## src/rtl/nibble_bist_pkg.sv

```systemverilog
// Shared types, widths and the reference sum for the nibble-adder self-test.
package nibble_bist_pkg;

  localparam int unsigned OP_W  = 8;
  localparam int unsigned SUM_W = 8;
  localparam int unsigned ERR_W = 9;
  localparam int unsigned CNT_W = 4;
  localparam int unsigned NIB_W = 4;

  localparam logic [OP_W-1:0] LAST_OP = 8'hFF;

  typedef enum logic [1:0] {
    IDLE,
    APPLY,
    CHECK,
    DONE
  } state_t;

  // Snapshot of the first vector that disagreed with the reference
  typedef struct packed {
    logic [OP_W-1:0]  op;
    logic [SUM_W-1:0] sum;
  } fail_rec_t;

  // A in [3:0], B in [7:4]; both zero-extended so no carry is lost
  function automatic logic [SUM_W-1:0] expected_sum(input logic [OP_W-1:0] op);
    return SUM_W'(op[NIB_W-1:0]) + SUM_W'(op[OP_W-1:NIB_W]);
  endfunction

endpackage

```

## src/rtl/nibble_sum_ref.sv

```systemverilog
// Combinational reference adder used by the checker to predict each sum.
module nibble_sum_ref
  import nibble_bist_pkg::*;
(
  input  logic [OP_W-1:0]  op,
  output logic [SUM_W-1:0] sum_c
);

  assign sum_c = expected_sum(op);

endmodule

```

## src/rtl/nibble_adder_bist.sv

```systemverilog
// Sweeps all 256 nibble pairs into the adder, checks each returned sum and
// records the mismatch count plus the first failing vector.
module nibble_adder_bist
  import nibble_bist_pkg::*;
#(
  parameter int unsigned SETTLE_CYCLES = 1
) (
  input  logic             clk,
  input  logic             rst,
  input  logic             start,
  input  logic             abort,
  output logic [OP_W-1:0]  operand_out,
  input  logic [SUM_W-1:0] sum_in,
  output logic             busy,
  output logic             done,
  output logic             pass,
  output logic [ERR_W-1:0] err_count,
  output logic             fail_valid,
  output logic [OP_W-1:0]  first_fail_op,
  output logic [SUM_W-1:0] first_fail_sum
);

  localparam logic [CNT_W-1:0] SETTLE_LAST = CNT_W'(SETTLE_CYCLES - 1);

  state_t           state, state_d;
  logic [CNT_W-1:0] cnt, cnt_d;
  logic [OP_W-1:0]  op_d;
  logic [ERR_W-1:0] err_d;
  logic             fv_d;
  logic             done_d;
  logic             busy_d;
  logic             pass_d;
  fail_rec_t        first_fail, first_fail_d;
  logic [SUM_W-1:0] exp_sum_c;
  logic             mismatch_c;

  nibble_sum_ref u_ref (
    .op    (operand_out),
    .sum_c (exp_sum_c)
  );

  assign mismatch_c     = (sum_in != exp_sum_c);
  assign first_fail_op  = first_fail.op;
  assign first_fail_sum = first_fail.sum;

  // State and result registers
  always_ff @(posedge clk) begin
    if (rst) begin
      state       <= IDLE;
      cnt         <= '0;
      operand_out <= '0;
      err_count   <= '0;
      fail_valid  <= 1'b0;
      first_fail  <= '0;
      done        <= 1'b0;
      busy        <= 1'b0;
      pass        <= 1'b0;
    end else begin
      state       <= state_d;
      cnt         <= cnt_d;
      operand_out <= op_d;
      err_count   <= err_d;
      fail_valid  <= fv_d;
      first_fail  <= first_fail_d;
      done        <= done_d;
      busy        <= busy_d;
      pass        <= pass_d;
    end
  end

  // Next-state and next-result logic; abort outranks start while busy
  always_comb begin
    state_d      = state;
    cnt_d        = cnt;
    op_d         = operand_out;
    err_d        = err_count;
    fv_d         = fail_valid;
    first_fail_d = first_fail;
    done_d       = done;

    case (state)
      IDLE, DONE: begin
        if (start) begin
          op_d         = '0;
          err_d        = '0;
          fv_d         = 1'b0;
          first_fail_d = '0;
          cnt_d        = '0;
          done_d       = 1'b0;
          state_d      = APPLY;
        end
      end

      APPLY: begin
        if (abort) begin
          cnt_d   = '0;
          state_d = IDLE;
        end else if (cnt == SETTLE_LAST) begin
          cnt_d   = '0;
          state_d = CHECK;
        end else begin
          cnt_d = cnt + CNT_W'(1);
        end
      end

      CHECK: begin
        if (abort) begin
          state_d = IDLE;
        end else begin
          if (mismatch_c) begin
            err_d = err_count + ERR_W'(1);
            if (!fail_valid) begin
              fv_d             = 1'b1;
              first_fail_d.op  = operand_out;
              first_fail_d.sum = sum_in;
            end
          end
          if (operand_out == LAST_OP) begin
            done_d  = 1'b1;
            state_d = DONE;
          end else begin
            op_d    = operand_out + OP_W'(1);
            state_d = APPLY;
          end
        end
      end

      default: state_d = IDLE;
    endcase

    busy_d = (state_d == APPLY) || (state_d == CHECK);
    pass_d = done_d && (err_d == '0);
  end

endmodule

```

## config.mk

```make
export PLATFORM = ihp-sg13g2
export DESIGN_NAME = nibble_adder_bist
export DESIGN_NICKNAME = d
export VERILOG_FILES = /design/src/rtl/nibble_bist_pkg.sv /design/src/rtl/nibble_sum_ref.sv /design/src/rtl/nibble_adder_bist.sv
export SDC_FILE = /design/constraint.sdc
export NUM_CORES = 1
export LEC_CHECK = 0
export BUFFER_PORTS_ARGS = -buffer_cell sg13g2_buf_4
export CELL_PAD_IN_SITES_DETAIL_PLACEMENT = 2
export CELL_PAD_IN_SITES_GLOBAL_PLACEMENT = 2
export CORE_MARGIN = 35
export CORE_UTILIZATION = 23
export DETAILED_ROUTE_END_ITERATION = 7
export GPL_TIMING_DRIVEN = 0
export HOLD_SLACK_MARGIN = 0.08
export PLACE_DENSITY_LB_ADDON = 0.1
export SKIP_LAST_GASP = 1
export SLEW_MARGIN = 20
export SYNTH_ARGS = -nofsm -noshare
export SYNTH_HDL_FRONTEND = slang
export SYNTH_SLANG_ARGS = --single-unit
```

## constraint.sdc

```tcl
create_clock -name clk -period 2.2 [get_ports clk]
set_input_delay 0.11 -clock clk [delete_from_list [all_inputs] [get_ports clk]]
set_output_delay 0.11 -clock clk [all_outputs]
set_load 0.1 [all_outputs]
```

* Word-level counts from Yosys, hierarchy flattened
Index checks and enable logic that the tools add are counted.
** Cells by class
- Muxes and demuxes :: 31
- Reduce and logical (&&, ||, !) cells :: 12
- Equality and inequality tests :: 12
- $add $sub $neg :: 4
** Operators with widths (number)
- 16-bit 2-to-1 mux :: 4
- 16-bit case mux with 2 select lines :: 1
- 9-bit 2-to-1 mux :: 3
- 8-bit 2-to-1 mux :: 3
- 9-bit case mux with 2 select lines :: 1
- 8-bit case mux with 2 select lines :: 1
- 4-bit 2-to-1 mux :: 3
- 2-bit 2-to-1 mux :: 5
- 2-bit inequality test (second input constant) :: 5
- 9-bit by 1-bit adder with 9-bit output (second input constant) :: 1
- 9-bit zero test :: 1
- 8-bit by 1-bit adder with 8-bit output (second input constant) :: 1
- 8-bit == test (second input constant) :: 1
- 8-bit inequality test :: 1
- 4-bit case mux with 2 select lines :: 1
- 4-bit AND reduction :: 2
- 2-bit == test (second input constant) :: 3
- 1-bit 2-to-1 mux :: 6
- 2-bit case mux with 3 select lines :: 1
- 4-bit by 4-bit adder with 5-bit output :: 1
- 5-bit AND reduction :: 1
- 4-bit by 1-bit adder with 4-bit output (second input constant) :: 1
- 2-bit by 1-bit == test with 1-bit output (second input constant) :: 2
- 4-bit zero test :: 1
- other kinds (7) :: 9
** Word-level totals
- Bits in registers :: 43
- Word-level logic and storage cells :: 69

* Logic depth before layout (Yosys ltp)
- Depth after elaboration :: 7
- Mapped depth :: 12

* Cells and area by module
From an unflattened synthesis, not the netlist that was laid out.
** Second synthesis, totals
- Cells, all modules :: 299
- Area, all modules :: 4521.3 sq um
** By module, submodules not included
- nibble_adder_bist :: seq. area each 2106.5 sq um, times used 1, area an instance 4278.2 sq um, cells each 274
- nibble_sum_ref :: seq. area each 0.0 sq um, times used 1, area an instance 243.1 sq um, cells each 25

* Worst setup path before layout
OpenSTA, ideal clock, no wires.
- Path type :: register -> register
- From :: register operand_out[7]
- To :: register pass
- Data arrival time :: 1897 ps
- Period minus slack after synthesis :: 2035 ps
- Cell stages (with the launch flop) :: 10
- Path slack :: 165 ps
- Data required time :: 2062 ps
- Cell sequence :: dfrbpq_1 > xnor2_1 > xnor2_1 > mux2_1 > o21ai_1 > nand4_1 > nand4_1 > mux2_1 > or4_1 > a221oi_1
** On the way
- Cells in the longest elaborated chain, start to end :: 7
- Elaborated cells between the ends (all ways) :: 11
- Those cells by class :: add/sub: 1; eq/ne: 2; mux: 6; reduce/logical: 2
** RTL lines
- start: declaration :: RTL line nibble_adder_bist.sv:12 : output logic [OP_W-1:0] operand_out,
- start signal: assignment :: RTL line nibble_adder_bist.sv:61 : operand_out <= op_d;
- 4-bit by 4-bit adder with 5-bit output :: RTL line nibble_bist_pkg.sv:27 : return SUM_W'(op[NIB_W-1:0]) + SUM_W'(op[OP_W-1:NIB_W]);
- 8-bit inequality test :: RTL line nibble_adder_bist.sv:42 : assign mismatch_c = (sum_in != exp_sum_c);
- 9-bit 2-to-1 mux :: RTL line nibble_adder_bist.sv:110 : if (mismatch_c) begin
- 9-bit 2-to-1 mux :: RTL line nibble_adder_bist.sv:107 : if (abort) begin
- 9-bit case mux with 2 select lines :: RTL line nibble_adder_bist.sv:81 : case (state)
- 9-bit zero test :: RTL line nibble_adder_bist.sv:132 : pass_d = done_d && (err_d == '0);
- 1-bit logical AND (*) :: RTL line nibble_adder_bist.sv:132
- end signal: assignment :: RTL line nibble_adder_bist.sv:67 : pass <= pass_d;
- end: declaration :: RTL line nibble_adder_bist.sv:16 : output logic pass,
Every way passes the cells marked *; elsewhere a longest branch is shown, timed or not.
A chain may end at the register's enable or synchronous reset.

* Worst setup path after layout
- From :: register operand_out[1]
- To :: register pass
Same word-level chain as after synthesis.

==> results.toml <==
[setup_path]
worstPathArrival_ns = 2.02
worst_path_max_delay_cell = "dfrbpq_1"
cp-start-kind = "flip-flop"
slowest_delay_ns = 0.23
crit_fanout = 8
end_kind = "flip-flop"
critPathKind = "flip-flop to flip-flop"
path_cells = "buf_16 -> buf_2 -> a22oi_1 -> or3_1 -> mux2_1 -> o21ai_1 -> nand4_1 -> buf_2 -> buf_1 -> nand4_1 -> mux2_1 -> or4_1 -> a221oi_1"
cp.required_ns = 2.22

[grt]
antenna_found_initial = 0
grt_first_pass_wirelength_um = 19480
grt-ovfl-total = 0
grt_pass1_vias = 2651
track_usage = 0.03887
grt_max_degree = 9

[sta]
fin_crit_ns = 2.000
setup_viol = 0
fin_crit_sh = 0.9089
max_slew_margin = 0.8687
skew_ns = 0.002914
hold_violations = 0
worst_pin_slew_ns = 0.3292
fmax_mhz = 500.1
setup_tns_ns = 0
fin_ws_ns = 0.2004
rsz0062_at_grt = "false"
drv_fanout = 0
drv_slew = 0

[yosys]
syn_area_um2 = 4661
synth_cells = 300
synth-simple-area-share = 0.2756
ys_warn_count = 1
synth_comb_area_leader = "simple AND/OR/NAND/NOR gates"
synth_compound_area_frac = 0.1226
synth-xor-area-share = 0.03737
synthMuxAreaShare = 0.03153
seq_area_frac_synth = 0.4519
avgSynthCellArea_um2 = 15.54
ys.flop_type = "dfrbpq_1"
ys_ff_latch = 43
ys_types = 34

[floorplan]
coreArea_um2 = 19330
initial_core_util = 0.2411
die_h_um = 212.4
ios = 49
nWellTaps = 0
die_x_um = 212.4
rows = 36
dieArea_um2 = 45100

[placement]
gp_congestion = 0.4870
dp_slack_ns = -0.2405
dpl-instance-area_um2 = 5764
port_buffers = 47
placed_cells = 405
hpwl_um = 10580

[route]
post-route-drc-count = 0
detail-route-antenna-nets = 0
via_per_inst = 5.499
route.metal3.wl_um = 6358
metal2_length_um = 6546
wirelength_um = 12930
initialDrtViolationCount = 68
vias = 2315
avgRoutedWirePerCell_um = 30.72
drt-pass1-iter-count = 4
dr_wl_metal4_um = 26

[clock_tree]
clk_path_buf_depth = 2
clkTransAtPathRegs_ns = 0.03
htreeDepth = 3
cts_root_buf = "buf_8"
cts_buffers = 9
cts_tree = "done"
clk_latency_ns = 0.18
cts_sinks = 43

[run_status]
status = "finished, final reports clean"

[cells_and_area]
antennaDiodeCount = 0
post-route-util = 0.3120
stdcell_count = 421
nFillCells = 1398
layout-drive-gt1-share = 0.1876
stdcell_area_um2 = 6033
final_nets = 430
area_growth_pct = 29.43

[run]
maxCapViolCount = 0

[power]
powerDensity_nw_per_um2 = 283.2
p_leak_nw = 844.5
vdd_drop_max_mv = 5.608

[hold_path]
min_path_type = "primary input to flip-flop"
[cell usage after synthesis, types with 3 or more instances]
cell type / n / share of area
and2_1: 9 / 0.018
nand4_1: 7 / 0.016
o21ai_1: 17 / 0.033
mux2_1: 6 / 0.023
nor3_1: 8 / 0.016
buf_1: 8 / 0.012
nand2_1: 28 / 0.044
a21oi_1: 36 / 0.070
nor2_1: 33 / 0.051
dfrbpq_1: 43 / 0.45
xnor2_1: 9 / 0.028
buf_8: 4 / 0.020
or3_1: 3 / 0.0082
xor2_1: 3 / 0.0093
inv_1: 12 / 0.014
a22oi_1: 3 / 0.0070
buf_4: 3 / 0.0093
nand2b_1: 8 / 0.016
nand3_1: 31 / 0.060
a221oi_1: 4 / 0.012
or2_1: 3 / 0.0058
nor2b_1: 4 / 0.0078
[layout by cell type, fill, tap and decap left out, types with 3 or more instances in the layout]
cell,n
buf_4,50
dfrbpq_1,43
tiehi,43
a21oi_1,36
nor2_1,33
nand3_1,31
nand2_1,28
buf_1,18
inv_1,17
o21ai_1,17
buf_8,13
buf_2,10
xnor2_1,9
and2_1,9
nand2b_1,8
nor3_1,8
nand4_1,7
mux2_1,6
nor2b_1,4
a221oi_1,4
or3_1,3
a22oi_1,3
or2_1,3
xor2_1,3
[area by class of cell]
class                   count  area (µm²)  area share
flip-flops and latches     43        2107      0.3492
clock buffers               9       212.3     0.03519
clock inverters             5       27.22    0.004511
repair buffers             65       827.4      0.1371
plain buffers              19       304.8     0.05053
inverters                  12       65.32     0.01083
tie cells                  43       312.1     0.05173
multi-input cells         225        2177      0.3609
[flip-flops by register name (all words and copies together) (netlist names)]
| name | cells |
|---|---|
| busy | 1 |
| pass | 1 |
| operand_out | 8 |
| first_fail_sum | 8 |
| done | 1 |
| err_count | 9 |
| cnt | 4 |
| fail_valid | 1 |
| first_fail_op | 8 |
| state | 2 |
[per-stage QoR]
stage                     total power [mW]  hold WS (ns)
after CTS                            1.734       0.09465
after global routing                 1.774        0.1061
after floorplan                      1.140        0.2158
final                                1.708        0.1116
after detailed placement             1.184        0.2946
after global placement               1.178        0.2908
[cells by family (layout without fill, tap and decap cells)]
kind of cell	after synthesis	in the layout
and+or+nand+nor	146	146
AOI/OAI and AO/OA	60	60
DFF	43	43
buffers and inverters	31	110
xor gates and xnor gates	12	12
muxes	7	7
other	1	43
[report_power, final]
part	total [mW]	internal [mW]	switching, mW
sequential	1.07	1.06	0.00198
clock	0.537	0.308	0.229
combinational	0.106	0.0365	0.0691
total	1.71	1.41	0.300
[critical path: cells and delay by family, from the launching register on]
family / cells / cell delay [ns]
AO/OA/AOI/OAI: 3 / 0.32
buffers and inverters: 4 / 0.45
flip-flops: 1 / 0.23
multiplexers: 2 / 0.29
AND/OR/NAND/NOR: 4 / 0.55
[final timing paths]
path / start / end / slack [ns] / depth (start not counted)
setup / recovery: operand_out[1] / pass / 0.20 / 13
hold / removal: sum_in[3] / first_fail_sum[3] / 0.11 / 3
setup reg to reg: operand_out[1] / pass / 0.20 / 13
hold reg to reg: first_fail_op[7] / first_fail_op[7] / 0.30 / 2
[metal layers]
metal | track usage | share of wire
Metal3 | 0.07012 | 0.49
Metal5 | 0 | 0
Metal2 | 0.08678 | 0.51
Metal4 | 0 | 0.0020
[what timing repair did]
action / CTS / global route
hold endpoints to repair: 0 / 0
pin swaps: 1 / 1
gates resized for setup: 0 / 7
setup endpoints to repair: 11 / 11
hold buffers: 0 / 0
setup buffers: 2 / 0
(Power assumes the default switching activity.)
